This run uses the ASAP7 PDK with modified .lib files. The gates' delay, capacitance and power values were changed, so the results differ from those of the original ASAP7. The other PDK files (.lef, .gds, wire RC) are unchanged.

`src/rtl/n_outport_ctrl.sv`:
```
// rtl/n_outport_ctrl.sv - north output port controller: grant lock, credit flow control, flit register
//
// Purpose:
//   Takes the one-hot winner from the north round-robin arbiter and locks the
//   crossbar onto that source until the packet tail has been sent. Flits are
//   forwarded only while downstream credits remain. Each forwarded flit is
//   popped from its input queue in the same cycle and appears on the
//   registered output one cycle later.
//
// Ports:
//   clk, reset                     single clock, synchronous active-high reset
//   rrp_n_priority_{s,w,e,l}_i     one-hot arbiter winner
//   rrp_n_priority_to_cs_i         winner code (001 S, 010 W, 011 E, 100 L)
//   {s,w,e,l}_flit_i/_valid_i/_tail_i   head-of-queue flit per input
//   {s,w,e,l}_flit_pop_o           dequeue strobe (combinational)
//   n_credit_i                     one-cycle credit return from downstream
//   n_flit_o, n_flit_valid_o       registered north output flit
//   cs_sel_o                       locked crossbar select, 000 when idle
//   rr_register_change_order_o     pulse on tail send, rotates arbiter order
//   busy_o                         high while a packet holds the output

module n_outport_ctrl #(
  parameter int FLIT_W  = 32,
  parameter int CREDITS = 4
) (
  input  logic              clk,
  input  logic              reset,
  input  logic              rrp_n_priority_s_i,
  input  logic              rrp_n_priority_w_i,
  input  logic              rrp_n_priority_e_i,
  input  logic              rrp_n_priority_l_i,
  input  logic [2:0]        rrp_n_priority_to_cs_i,
  input  logic [FLIT_W-1:0] s_flit_i,
  input  logic [FLIT_W-1:0] w_flit_i,
  input  logic [FLIT_W-1:0] e_flit_i,
  input  logic [FLIT_W-1:0] l_flit_i,
  input  logic              s_flit_valid_i,
  input  logic              w_flit_valid_i,
  input  logic              e_flit_valid_i,
  input  logic              l_flit_valid_i,
  input  logic              s_flit_tail_i,
  input  logic              w_flit_tail_i,
  input  logic              e_flit_tail_i,
  input  logic              l_flit_tail_i,
  output logic              s_flit_pop_o,
  output logic              w_flit_pop_o,
  output logic              e_flit_pop_o,
  output logic              l_flit_pop_o,
  input  logic              n_credit_i,
  output logic [FLIT_W-1:0] n_flit_o,
  output logic              n_flit_valid_o,
  output logic [2:0]        cs_sel_o,
  output logic              rr_register_change_order_o,
  output logic              busy_o
);

  localparam int CW = $clog2(CREDITS + 1);
  localparam logic [CW-1:0] CREDIT_MAX = CW'(CREDITS);

  localparam logic [0:0] IDLE = 1'b0;
  localparam logic [0:0] XFER = 1'b1;

  localparam logic [2:0] SEL_NONE = 3'b000;
  localparam logic [2:0] SEL_S    = 3'b001;
  localparam logic [2:0] SEL_W    = 3'b010;
  localparam logic [2:0] SEL_E    = 3'b011;
  localparam logic [2:0] SEL_L    = 3'b100;

  logic [0:0]        state;
  logic [2:0]        cs_sel;
  logic [CW-1:0]     credit;
  logic [FLIT_W-1:0] flit_q;
  logic              flit_valid_q;

  logic [3:0]        winner;
  logic [2:0]        winner_code;
  logic              grant_ok;

  logic [FLIT_W-1:0] src_flit;
  logic              src_valid;
  logic              src_tail;
  logic              send;

  // Winner decode: the one-hot vector must name exactly one source and agree
  // with the arbiter's code; anything else is treated as no request.
  assign winner = {rrp_n_priority_l_i, rrp_n_priority_e_i,
                   rrp_n_priority_w_i, rrp_n_priority_s_i};

  always_comb begin
    winner_code = SEL_NONE;
    case (winner)
      4'b0001: winner_code = SEL_S;
      4'b0010: winner_code = SEL_W;
      4'b0100: winner_code = SEL_E;
      4'b1000: winner_code = SEL_L;
      default: winner_code = SEL_NONE;
    endcase
  end

  assign grant_ok = (winner_code != SEL_NONE) && (winner_code == rrp_n_priority_to_cs_i);

  // Locked-source mux; an unlocked select yields an empty source so that no
  // send can happen outside XFER.
  always_comb begin
    src_flit  = '0;
    src_valid = 1'b0;
    src_tail  = 1'b0;
    case (cs_sel)
      SEL_S: begin src_flit = s_flit_i; src_valid = s_flit_valid_i; src_tail = s_flit_tail_i; end
      SEL_W: begin src_flit = w_flit_i; src_valid = w_flit_valid_i; src_tail = w_flit_tail_i; end
      SEL_E: begin src_flit = e_flit_i; src_valid = e_flit_valid_i; src_tail = e_flit_tail_i; end
      SEL_L: begin src_flit = l_flit_i; src_valid = l_flit_valid_i; src_tail = l_flit_tail_i; end
      default: begin src_flit = '0; src_valid = 1'b0; src_tail = 1'b0; end
    endcase
  end

  // Reset gates the send so pops and the change-order pulse stay low while
  // a packet is being abandoned.
  assign send = (state == XFER) && src_valid && (credit != '0) && !reset;

  assign s_flit_pop_o = send && (cs_sel == SEL_S);
  assign w_flit_pop_o = send && (cs_sel == SEL_W);
  assign e_flit_pop_o = send && (cs_sel == SEL_E);
  assign l_flit_pop_o = send && (cs_sel == SEL_L);

  assign rr_register_change_order_o = send && src_tail;

  assign busy_o         = (state == XFER);
  assign cs_sel_o       = cs_sel;
  assign n_flit_o       = flit_q;
  assign n_flit_valid_o = flit_valid_q;

  // Grant FSM. The tail send drops back to IDLE; a new grant is only looked
  // at from IDLE, which leaves at least one idle cycle between packets.
  always_ff @(posedge clk) begin
    if (reset) begin
      state  <= IDLE;
      cs_sel <= SEL_NONE;
    end else begin
      case (state)
        IDLE: begin
          if (grant_ok) begin
            state  <= XFER;
            cs_sel <= rrp_n_priority_to_cs_i;
          end
        end
        XFER: begin
          if (send && src_tail) begin
            state  <= IDLE;
            cs_sel <= SEL_NONE;
          end
        end
        default: begin
          state  <= IDLE;
          cs_sel <= SEL_NONE;
        end
      endcase
    end
  end

  // Credit counter. A send already implies credit > 0, so send plus return
  // nets to zero even at the maximum; a lone return at the maximum is dropped.
  always_ff @(posedge clk) begin
    if (reset) begin
      credit <= CREDIT_MAX;
    end else if (send && n_credit_i) begin
      credit <= credit;
    end else if (send) begin
      credit <= credit - CW'(1);
    end else if (n_credit_i && (credit != CREDIT_MAX)) begin
      credit <= credit + CW'(1);
    end
  end

  // Output register: valid follows the send one cycle later; the flit data
  // holds its last value when nothing is sent.
  always_ff @(posedge clk) begin
    if (reset) begin
      flit_q       <= '0;
      flit_valid_q <= 1'b0;
    end else begin
      flit_valid_q <= send;
      if (send) begin
        flit_q <= src_flit;
      end
    end
  end

endmodule

```
`config.mk`:
```
export PLATFORM = asap7
export DESIGN_NAME = n_outport_ctrl
export DESIGN_NICKNAME = d
export VERILOG_FILES = /design/src/rtl/n_outport_ctrl.sv
export SDC_FILE = /design/constraint.sdc
export NUM_CORES = 1
export LEC_CHECK = 0
export BC_NLDM_LIB_FILES = /design/modified/asap7sc7p5t_AO_RVT_FF_nldm_211120.lib /design/modified/asap7sc7p5t_INVBUF_RVT_FF_nldm_220122.lib /design/modified/asap7sc7p5t_OA_RVT_FF_nldm_211120.lib /design/modified/asap7sc7p5t_SIMPLE_RVT_FF_nldm_211120.lib /design/modified/asap7sc7p5t_SEQ_RVT_FF_nldm_220123.lib
export CORE_ASPECT_RATIO = 1.1
export CORE_MARGIN = 1
export CORE_UTILIZATION = 51
export CORNER = BC
export CTS_BUF_LIST = BUFx8_ASAP7_75t_R
export DETAILED_ROUTE_END_ITERATION = 12
export DONT_BUFFER_PORTS = 1
export GPL_TIMING_DRIVEN = 0
export PLACE_DENSITY = 0.79
export SYNTH_ARGS = -nofsm -noshare
export SYNTH_HDL_FRONTEND = slang
export SYNTH_SLANG_ARGS = --single-unit
```
`constraint.sdc`:
```
# times in ps, capacitances in fF
create_clock -name clk -period 210 [get_ports clk]
set_clock_uncertainty 20 [all_clocks]
set_input_delay 10.5 -clock clk [delete_from_list [all_inputs] [get_ports clk]]
set_output_delay 10.5 -clock clk [all_outputs]
set_load 0.5 [all_outputs]
```
`asap7_excerpts/config.mk`:
```
# From asap7/config.mk (excerpt)
# The design's config.mk overrides what is set with ?=.
export DONT_USE_CELLS          = *x1p*_ASAP7* *xp*_ASAP7*
export DONT_USE_CELLS          += SDF* ICG*
export IO_PLACER_H             ?= M4
export IO_PLACER_V             ?= M5
export PLACE_DENSITY ?= 0.60
export MIN_ROUTING_LAYER       ?= M2
export MIN_CLK_ROUTING_LAYER   ?= M4
export MAX_ROUTING_LAYER       ?= M7
```
`asap7_excerpts/tech.lef`:
```
# From asap7/lef/asap7_tech_1x_201209.lef (excerpt)
LAYER M2
  TYPE ROUTING ;
  DIRECTION HORIZONTAL ;
  WIDTH 0.018 ;
  PITCH 0.045 0.036 ;
END M2
LAYER M3
  TYPE ROUTING ;
  DIRECTION VERTICAL ;
  PITCH 0.036 ;
  WIDTH 0.018 ;
END M3
LAYER M4
  TYPE ROUTING ;
  DIRECTION HORIZONTAL ;
  PITCH 0.048 ;
  WIDTH 0.024 ;
END M4
LAYER M5
  TYPE ROUTING ;
  DIRECTION VERTICAL ;
  PITCH 0.048 ;
  WIDTH 0.024 ;
END M5
LAYER M6
  TYPE ROUTING ;
  DIRECTION HORIZONTAL ;
  PITCH 0.064 ;
  WIDTH 0.032 ;
END M6
LAYER M7
  TYPE ROUTING ;
  DIRECTION VERTICAL ;
  PITCH 0.064 ;
  WIDTH 0.032 ;
  TYPE ROUTING ;
  DIRECTION VERTICAL ;
END M7
# From asap7/lef/asap7sc7p5t_28_R_1x_220121a.lef (excerpt)
SITE asap7sc7p5t
  CLASS CORE ;
  SIZE 0.054 BY 0.270 ;
END asap7sc7p5t
```
`asap7_excerpts/setRC.tcl`:
```
# From asap7/setRC.tcl (excerpt)
# Resistance in kohm and capacitance in fF, per um of wire. Final timing uses extracted values instead.
set_layer_rc -layer M2 -resistance 4.62311E-02 -capacitance 1.84542E-01
set_layer_rc -layer M3 -resistance 3.63251E-02 -capacitance 1.53955E-01
set_layer_rc -layer M4 -resistance 2.03083E-02 -capacitance 1.89434E-01
set_layer_rc -layer M5 -resistance 1.93005E-02 -capacitance 1.71593E-01
set_layer_rc -layer M6 -resistance 1.18619E-02 -capacitance 1.76146E-01
set_layer_rc -layer M7 -resistance 1.25311E-02 -capacitance 1.47030E-01
set_wire_rc -signal -resistance 3.23151E-02 -capacitance 1.73323E-01
set_wire_rc -clock -resistance 5.13971E-02 -capacitance 1.44549E-01
```
`asap7_excerpts/modified/cells.lib`:
```
/* modified .lib (not the original values) */
/* An excerpt, not the whole library; the values are the modified ones that the flow read. It holds,
   for a selection of cell families, the type with the most instances after synthesis. It also
   covers part of the worst setup path after synthesis. Some of that path's arcs have their delay
   table, with only the index points near the path's slews and loads. Of an arc's conditions, only
   those that set its delay on the path are kept. Further tables are examples, with their first few
   index points only. Units and nominal conditions, the same in each file, are given once. Other
   cells, attributes and tables are omitted. */
/* /design/modified/asap7sc7p5t_AO_RVT_FF_nldm_211120.lib (modified) */
library (asap7sc7p5t_AO_RVT_FF_nldm_211120) {
  delay_model : table_lookup;
  capacitive_load_unit (1,ff);
  leakage_power_unit : "1pW";
  time_unit : "1ps";
  voltage_unit : "1V";
  nom_voltage : 0.77;
  lu_table_template (delay_template_7x7_x1) {
    variable_1 : input_net_transition;
    variable_2 : total_output_net_capacitance;
  }
  power_lut_template (power_template_7x7_x1) {
    variable_1 : input_transition_time;
    variable_2 : total_output_net_capacitance;
  }
  cell (AO211x2_ASAP7_75t_R) {
    area : 0.23328;
    pin (Y) {
      direction : output;
      function : "(A1 * A2) + (B) + (C)";
      timing () {
        related_pin : "C";
        timing_sense : positive_unate;
        timing_type : combinational;
        when : "(A1 * !A2 * !B)";
        cell_rise (delay_template_7x7_x1) {
          index_1 ("20, 40, 80");
          index_2 ("2.88, 5.76, 11.52");
          values ( \
            "26.477, 31.4956, 40.6515", \
            "31.8066, 36.9136, 46.2063", \
            "39.1983, 44.454, 53.7964" \
          );
        }
      }
    }
    pin (A1) {
      direction : input;
      capacitance : 0.98905;
    }
    pin (A2) {
      direction : input;
      capacitance : 0.937217;
    }
    pin (B) {
      direction : input;
      capacitance : 0.894746;
    }
    pin (C) {
      direction : input;
      capacitance : 0.934624;
    }
  }
  cell (AO32x1_ASAP7_75t_R) {
    area : 0.11664;
    leakage_power () {
      value : 45.3876;
    }
    pin (Y) {
      direction : output;
      function : "(A1 * A2 * A3) + (B1 * B2)";
      internal_power () {
        related_pin : "B2";
        when : "(!A1 * !A2 * !A3 * B1)";
        rise_power (power_template_7x7_x1) {
          index_1 ("5, 10, 20");
          index_2 ("0.72, 1.44");
          values ( \
            "0.218613, 0.226566", \
            "0.212392, 0.219789", \
            "0.206307, 0.209004" \
          );
        }
      }
    }
    pin (A1) {
      direction : input;
      capacitance : 0.550374;
    }
    pin (A2) {
      direction : input;
      capacitance : 0.46504;
    }
    pin (A3) {
      direction : input;
      capacitance : 0.512274;
    }
    pin (B1) {
      direction : input;
      capacitance : 0.48105;
    }
    pin (B2) {
      direction : input;
      capacitance : 0.438658;
    }
  }
}
/* /design/modified/asap7sc7p5t_INVBUF_RVT_FF_nldm_220122.lib (modified) */
library (asap7sc7p5t_INVBUF_RVT_FF_nldm_211120) {
  lu_table_template (delay_template_7x7_x1) {
    variable_1 : input_net_transition;
    variable_2 : total_output_net_capacitance;
  }
  cell (BUFx2_ASAP7_75t_R) {
    area : 0.0729;
    leakage_power () {
      value : 60.885;
    }
    pin (Y) {
      direction : output;
      function : "A";
    }
    pin (A) {
      direction : input;
      capacitance : 0.4097;
    }
  }
  cell (BUFx3_ASAP7_75t_R) {
    area : 0.08748;
    pin (Y) {
      direction : output;
      function : "A";
      timing () {
        related_pin : "A";
        timing_sense : positive_unate;
        timing_type : combinational;
        cell_rise (delay_template_7x7_x1) {
          index_1 ("10, 20, 40, 80");
          index_2 ("2.88, 5.76, 11.52");
          values ( \
            "15.2209, 18.1943, 23.6606", \
            "18.0199, 21.0062, 26.4283", \
            "21.7624, 24.7823, 30.2994", \
            "26.6336, 29.735, 35.2731" \
          );
        }
      }
    }
    pin (A) {
      direction : input;
      capacitance : 0.492394;
    }
  }
  cell (INVx1_ASAP7_75t_R) {
    area : 0.04374;
    leakage_power () {
      value : 20.8744;
    }
    pin (Y) {
      direction : output;
      function : "!A";
    }
    pin (A) {
      direction : input;
      capacitance : 0.560647;
    }
  }
  cell (INVx2_ASAP7_75t_R) {
    area : 0.05832;
    pin (Y) {
      direction : output;
      function : "!A";
      timing () {
        related_pin : "A";
        timing_sense : negative_unate;
        timing_type : combinational;
        cell_rise (delay_template_7x7_x1) {
          index_1 ("10, 20");
          index_2 ("2.88, 5.76");
          values ( \
            "6.65283, 9.61771", \
            "8.78506, 12.3543" \
          );
        }
      }
    }
    pin (A) {
      direction : input;
      capacitance : 1.08277;
    }
  }
}
/* /design/modified/asap7sc7p5t_OA_RVT_FF_nldm_211120.lib (modified) */
library (asap7sc7p5t_OA_RVT_FF_nldm_211120) {
  lu_table_template (delay_template_7x7_x1) {
    variable_1 : input_net_transition;
    variable_2 : total_output_net_capacitance;
  }
  power_lut_template (power_template_7x7_x1) {
    variable_1 : input_transition_time;
    variable_2 : total_output_net_capacitance;
  }
  cell (OA211x2_ASAP7_75t_R) {
    area : 0.11664;
    leakage_power () {
      value : 86.7973;
    }
    pin (Y) {
      direction : output;
      function : "(A1 * B * C) + (A2 * B * C)";
      timing () {
        related_pin : "A2";
        timing_sense : positive_unate;
        timing_type : combinational;
        cell_rise (delay_template_7x7_x1) {
          index_1 ("10, 20, 40, 80");
          index_2 ("1.44, 2.88");
          values ( \
            "16.2914, 18.6087", \
            "18.5857, 20.8872", \
            "21.9606, 24.3203", \
            "26.4237, 28.8127" \
          );
        }
      }
      internal_power () {
        related_pin : "C";
        when : "(!A1 * A2 * B)";
        rise_power (power_template_7x7_x1) {
          index_1 ("5, 10, 20");
          index_2 ("1.44, 2.88");
          values ( \
            "0.241871, 0.248194", \
            "0.239628, 0.245737", \
            "0.236844, 0.242005" \
          );
        }
      }
    }
    pin (A1) {
      direction : input;
      capacitance : 0.535754;
    }
    pin (A2) {
      direction : input;
      capacitance : 0.564715;
    }
    pin (B) {
      direction : input;
      capacitance : 0.432647;
    }
    pin (C) {
      direction : input;
      capacitance : 0.442788;
    }
  }
}
/* /design/modified/asap7sc7p5t_SIMPLE_RVT_FF_nldm_211120.lib (modified) */
library (asap7sc7p5t_SIMPLE_RVT_FF_nldm_250407) {
  lu_table_template (delay_template_7x7) {
    variable_1 : input_net_transition;
    variable_2 : total_output_net_capacitance;
  }
  cell (AND3x1_ASAP7_75t_R) {
    area : 0.08748;
    cell_leakage_power : 36.7549;
    leakage_power () {
      value : 36.7549;
    }
    pin (Y) {
      direction : output;
      function : "(A * B * C)";
    }
    pin (A) {
      direction : input;
      capacitance : 0.594523;
    }
    pin (B) {
      direction : input;
      capacitance : 0.557327;
    }
    pin (C) {
      direction : input;
      capacitance : 0.587329;
    }
  }
  cell (AND4x1_ASAP7_75t_R) {
    area : 0.10206;
    pin (Y) {
      direction : output;
      function : "(A * B * C * D)";
      timing () {
        related_pin : "A";
        timing_sense : positive_unate;
        timing_type : combinational;
        cell_rise (delay_template_7x7) {
          index_1 ("5, 10, 20");
          index_2 ("1.44, 2.88, 5.76");
          values ( \
            "26.0843, 31.848, 41.8403", \
            "27.4603, 33.2096, 43.2064", \
            "30.5283, 36.2601, 46.2668" \
          );
        }
      }
    }
    pin (A) {
      direction : input;
      capacitance : 0.598407;
    }
    pin (B) {
      direction : input;
      capacitance : 0.558612;
    }
    pin (C) {
      direction : input;
      capacitance : 0.557021;
    }
    pin (D) {
      direction : input;
      capacitance : 0.573351;
    }
  }
  cell (NAND2x1_ASAP7_75t_R) {
    area : 0.08748;
    cell_leakage_power : 53.3066;
    leakage_power () {
      value : 53.3066;
    }
    pin (Y) {
      direction : output;
      function : "(!A) + (!B)";
      timing () {
        related_pin : "A";
        timing_sense : negative_unate;
        timing_type : combinational;
        cell_fall (delay_template_7x7) {
          index_1 ("10, 20, 40, 80");
          index_2 ("1.44, 2.88, 5.76");
          values ( \
            "5.48863, 7.48122, 11.394", \
            "6.4, 8.67436, 12.739", \
            "7.63217, 10.3731, 15.013", \
            "8.88842, 12.5194, 18.2409" \
          );
        }
      }
    }
    pin (A) {
      direction : input;
      capacitance : 0.798445;
    }
    pin (B) {
      direction : input;
      capacitance : 0.799607;
    }
  }
  cell (NOR2x1_ASAP7_75t_R) {
    area : 0.08748;
    cell_leakage_power : 50.9189;
    leakage_power () {
      value : 50.9189;
    }
    pin (Y) {
      direction : output;
      function : "(!A * !B)";
      timing () {
        related_pin : "A";
        timing_sense : negative_unate;
        timing_type : combinational;
        cell_rise (delay_template_7x7) {
          index_1 ("5, 10, 20");
          index_2 ("0.72, 1.44, 2.88");
          values ( \
            "4.8051, 6.14292, 8.75952", \
            "5.6682, 7.04872, 9.67841", \
            "6.78015, 8.42611, 11.3481" \
          );
        }
      }
    }
    pin (A) {
      direction : input;
      capacitance : 0.936918;
    }
    pin (B) {
      direction : input;
      capacitance : 0.949603;
    }
  }
  cell (OR3x1_ASAP7_75t_R) {
    area : 0.08748;
    cell_leakage_power : 44.4121;
    leakage_power () {
      value : 44.4121;
    }
    pin (Y) {
      direction : output;
      function : "(A) + (B) + (C)";
      timing () {
        related_pin : "A";
        timing_sense : positive_unate;
        timing_type : combinational;
        cell_rise (delay_template_7x7) {
          index_1 ("5, 10");
          index_2 ("0.72, 1.44, 2.88");
          values ( \
            "6.59045, 7.96363, 10.5374", \
            "7.51885, 8.89376, 11.4725" \
          );
        }
      }
    }
    pin (A) {
      direction : input;
      capacitance : 0.588326;
    }
    pin (B) {
      direction : input;
      capacitance : 0.551868;
    }
    pin (C) {
      direction : input;
      capacitance : 0.581641;
    }
  }
  cell (XNOR2x2_ASAP7_75t_R) {
    area : 0.16038;
    cell_leakage_power : 157.452;
    leakage_power () {
      value : 157.452;
    }
    pin (Y) {
      direction : output;
      function : "(A * B) + (!A * !B)";
      timing () {
        related_pin : "A";
        timing_sense : non_unate;
        timing_type : combinational;
        cell_rise (delay_template_7x7) {
          index_1 ("5, 10");
          index_2 ("1.44, 2.88, 5.76");
          values ( \
            "18.0397, 20.0123, 23.5539", \
            "19.0449, 21.0222, 24.5603" \
          );
        }
      }
    }
    pin (A) {
      direction : input;
      capacitance : 0.963194;
    }
    pin (B) {
      direction : input;
      capacitance : 0.902763;
    }
  }
}
/* /design/modified/asap7sc7p5t_SEQ_RVT_FF_nldm_220123.lib (modified) */
library (asap7sc7p5t_SEQ_RVT_FF_nldm_220123) {
  lu_table_template (delay_template_7x7) {
    variable_1 : input_net_transition;
    variable_2 : total_output_net_capacitance;
  }
  power_lut_template (passive_power_template_7x1) {
    variable_1 : input_transition_time;
  }
  cell (DFFHQNx1_ASAP7_75t_R) {
    area : 0.2916;
    leakage_power () {
      value : 110.01;
    }
    pin (QN) {
      direction : output;
      function : "IQN";
      timing () {
        related_pin : "CLK";
        timing_sense : non_unate;
        timing_type : rising_edge;
        cell_rise (delay_template_7x7) {
          index_1 ("5, 10");
          index_2 ("1.44, 2.88, 5.76");
          values ( \
            "43.02, 49.3382, 59.9134", \
            "44.7984, 51.1238, 61.7228" \
          );
        }
      }
    }
    pin (CLK) {
      direction : input;
      capacitance : 0.469809;
      internal_power () {
        when : "(!D * !QN)";
        fall_power (passive_power_template_7x1) {
          index_1 ("5, 10, 20");
          values ( \
            "1.00731, 0.999183, 0.991947" \
          );
        }
      }
    }
    pin (D) {
      direction : input;
      capacitance : 0.559215;
    }
    ff (IQN,IQNN) {
      clocked_on : "CLK";
      next_state : "!D";
    }
  }
}
```
Results with the modified .lib:
# ---- The excerpt's cells in the synthesized netlist
# cell_type n total_area_um2
set synth_cells_by_type {}
lappend synth_cells_by_type {AO32x1 67 7.815}
lappend synth_cells_by_type {INVx1 42 1.837}
lappend synth_cells_by_type {DFFHQNx1 40 11.664}
lappend synth_cells_by_type {OR3x1 35 3.062}
lappend synth_cells_by_type {OA211x2 34 3.966}
lappend synth_cells_by_type {BUFx2 31 2.260}
lappend synth_cells_by_type {AND3x1 12 1.050}
lappend synth_cells_by_type {NAND2x1 5 0.437}
lappend synth_cells_by_type {NOR2x1 5 0.437}
lappend synth_cells_by_type {BUFx3 4 0.350}
lappend synth_cells_by_type {AND4x1 3 0.306}
lappend synth_cells_by_type {INVx2 2 0.117}
lappend synth_cells_by_type {AO211x2 1 0.233}
lappend synth_cells_by_type {XNOR2x2 1 0.160}
lappend synth_cells_by_type {{other types (16)} 32 3.514}
lappend synth_cells_by_type {{all cells} 314 37.208}

# ---- Worst setup path after synthesis, arc by arc
# OpenSTA, ideal clock, no wires.
dict set report synth_path_start {
  kind {register to register}
  launch_clock_arrival_ps 0.0
}
# cell_type pins edges input_transition_ps load_cap_fF arc_delay_ps
set synth_path_arcs {}
lappend synth_path_arcs {DFFHQNx1 {CLK to QN} {rise to rise} 0.0 1.57 41.8}
lappend synth_path_arcs {BUFx3 {A to Y} {rise to rise} 21.0 5.23 20.7}
lappend synth_path_arcs {AND4x1 {A to Y} {rise to rise} 14.3 1.98 31.0}
lappend synth_path_arcs {AO211x2 {C to Y} {rise to rise} 21.3 4.11 29.0}
lappend synth_path_arcs {NAND2x1 {A to Y} {rise to fall} 20.0 4.09 10.4}
lappend synth_path_arcs {INVx2 {A to Y} {fall to rise} 15.9 5.08 10.4}
lappend synth_path_arcs {BUFx2 {A to Y} {rise to rise} 14.3 5.64 22.4}
lappend synth_path_arcs {OA211x2 {A2 to Y} {rise to rise} 20.3 0.56 17.2}
dict set report synth_path_end {
  t_arrival_ps 182.9
  required_time_ps 172.6
  slack_ps -10.3
}

Results with the modified .lib:
==> reports/metrics.yaml <==
clkTransAtPathRegs_ps: 12
ys_seq_area_share_pct: 31.3
path_buf_inv: 3
dpl.hpwl_um: 879
highest_layer: "M5"
wl_m2_um: 401
cts_buffer_depth: 2
synth_fp_nets: 460
n_fill_cell: 282
remaining_drc_errors: 0
synth-seq-cells: 40
reg2regPathDepth: 9
synth_area_um2: 37.2
crit_slowest_cell: "DFFHQNx1"
drtIter0Drc: 146
multi_input_area_um2: 20.7
r2r-start: "cs_sel_o[0]$_SDFFE_PP0P_"
finalHoldViolations: 1
vias_per_cell: 7.69
wirelength_um: 1570
regArea_um2: 11.7
num_vias: 4716
worstPathMaxFanout: 4
min_path_cells: 4
finalSetupViolCount: 40
io-pin-count: 188
max_freq_mhz: 4450
root_buffer: "BUFx8"
synth_comb_area_leader: "compound AO/OA/AOI/OAI gates"
num_rows: 32
grt_pass1_vias: 3929
finalSetupTns_ps: -316
finish.utilization_pct: 84.5
placement.io_buffers: 0
grt_overflow: 0
grt_pass1_wl_um: 1920
core-area_um2: 70.0
arrival_ps: 194
cpMostUsedCell: "BUFx6f"
place_congestion: 0.558
grt_max_degree: 13
whs_endpoint: "n_flit_o[6]$_SDFFE_PP0P_"
fin_total_pwr_mw: 0.837
nNetsFinal: 694
peakVddDrop_mv: 5.59
synth-compound-area-share_pct: 37.2
status: "finished, violations left"
path_class: "register to primary output"
violations: "hold timing, setup timing"
n_antenna_cell: 0
rsz0062_at_grt: "true"
critPathLaunchType: "register"
ant_nets: 0
path_cells: "INVx1 -> BUFx6f -> AO21x1 -> AO211x2 -> BUFx6f -> AND3x1"
routedWlPerCell_um: 2.55
synth_xor_area_share_pct: 0.431
required_ps: 180
worstHoldPathType: "input port to register"
drive_gt1_share_pct: 59.4
cp-end-kind: "primary output"
powerDensity_nw_per_um2: 14200
die_x_um: 10.1
routed-wl-m4_um: 257
crit_family: "compound AO/OA/AOI/OAI gates"
drv.max_cap_violation_count: 0
cts_tree: "built"
die_y_um: 11.0
final.setup.worst_slack_ps: -14.8
numCtsBuffers: 5
synth_warnings: 1
synthDistinctLibCells: 30
timing.rr.end: "credit[2]$_SDFFE_PP1P_"
firstDrtPassIters: 5
tightest_slew_ps: 40.1
p_leak_nw: 30.0
track_usage_pct: 13.8
critPathMaxStageDelay_ps: 47
wl_m3_um: 742
dieArea_um2: 111
hold_ws_ps: -1.56
slew_headroom_pct: 87.5
layout_commonest_cell: "BUFx2"
synth_cells: 314
clk_latency_ps: 36
cts.sinks: 40
avgSynthCellArea_um2: 0.118
synthSimpleGateAreaFrac_pct: 17.8
min_from: "s_flit_i[6]"
most-common-layout-cells: "225 x BUFx2, 67 x AO32x1, 42 x INVx1"
area_growth_pct: 58.9
rrSetupSlack_ps: -13
initial_utilization_pct: 53.2
fin_crit_sh_pct: 107
htreeDepth: 2
period_needed_ps: 225
synth_adder_area_share_pct: 0
maxSlewViolCount: 0
## worst max path at each step
stage | from | to | slack, ps | cells past startpoint
2_1_floorplan | cs_sel_o[0]$_SDFFE_PP0P_ | credit[0]$_SDFFE_PP0P_ | -7 | 6
3_3_place_gp | cs_sel_o[0]$_SDFFE_PP0P_ | n_flit_o[14]$_SDFFE_PP0P_ | -20 | 7
3_5_place_dp | cs_sel_o[0]$_SDFFE_PP0P_ | n_flit_o[15]$_SDFFE_PP0P_ | -22 | 7
4_1_cts | cs_sel_o[0]$_SDFFE_PP0P_ | s_flit_pop_o | -13 | 6
5_1_grt | cs_sel_o[2]$_SDFFE_PP0P_ | s_flit_pop_o | -18 | 6
6_report | cs_sel_o[0]$_SDFFE_PP0P_ | s_flit_pop_o | -15 | 6
## worst register-to-register path: stages (launching register included)
cell,delay (ps)
DFFHQNx1,47
INVx1,11
BUFx6f,14
AO21x1,19
AO211x2,30
BUFx6f,16
BUFx6f,12
AO21x1,17
AO21x1,17
OA21x2,13
## flip-flops by register name, summed over array words and instances, names as in the netlist
signal / flops
credit: 3
n_flit_o: 32
busy_o: 1
n_flit_valid_o: 1
cs_sel_o: 3
## cell type report
class / count / share of cell area, %
Buffer: 37 / 6.78
Clock buffer: 5 / 1.48
Clock inverter: 3 / 0.345
Inverter: 45 / 3.50
Multi-Input combinational cell: 192 / 35.0
Sequential cell: 40 / 19.7
Tap cell: 64 / 3.16
Timing Repair Buffer: 227 / 30.0
## stage by stage
step	std cells	cell area, um^2	worst slack [ps]
after floorplan	314	37.4	-6.99
after global placement	378	39.3	-20.0
after detailed placement	378	39.3	-21.7
after CTS	507	51.1	-13.2
after global routing	613	59.1	-18.5
final	613	59.1	-14.8
## synthesized netlist by cell type
library cell,number,area share (%)
NOR2x1,5,1.2
OR4x1,1,0.27
BUFx3,4,0.94
BUFx6f,2,0.78
AND2x2,4,0.94
OA211x2,34,11
AND2x4,1,0.39
INVx1,42,4.9
AOI211x1,1,0.47
OR5x1,1,0.31
OA21x2,5,1.4
AO21x1,7,1.6
NOR3x1,1,0.43
OAI22x1,1,0.39
AO32x1,67,21
AND4x1,3,0.82
INVx4,1,0.24
BUFx2,31,6.1
INVx2,2,0.31
AO211x2,1,0.63
AND3x1,12,2.8
NOR2x2,1,0.39
OR2x2,2,0.47
NAND2x1,5,1.2
OAI21x1,1,0.31
AO22x1,2,0.71
DFFHQNx1,40,31
AND5x1,1,0.31
OR3x1,35,8.2
XNOR2x2,1,0.43
## layer usage
metal / vias up / track usage (%)
M1: 1681 / -
M5: 0 / 7.77
M6: 0 / 0
M4: 150 / 7.27
M2: 2286 / 25.1
M7: - / 0
M3: 599 / 27.5
## cells by family (layout without fill, tap and decap cells)
kind of cell / after synthesis / after routing
xor gates and xnor gates: 1 / 1
buffers and inverters: 82 / 317
AOI/OAI and AO/OA: 119 / 119
DFF: 40 / 40
and+or+nand+nor: 72 / 72
## power breakdown
part | leakage (nW) | switching [mW] | total [mW] | internal, mW
Clock | 0.616 | 0.0963 | 0.230 | 0.134
Sequential | 4.79 | 0.00111 | 0.406 | 0.404
Combinational | 24.6 | 0.0694 | 0.201 | 0.132
## what timing repair did
action	4_1_cts	5_1_grt
gates cloned	3	0
setup endpoints to repair	43	43
setup buffers	17	3
pin swaps	9	7
hold buffers	101	103
endpoints found under the hold margin	39	34
gates resized for setup	39	3
No activity file was read; power rests on OpenSTA's default activity.
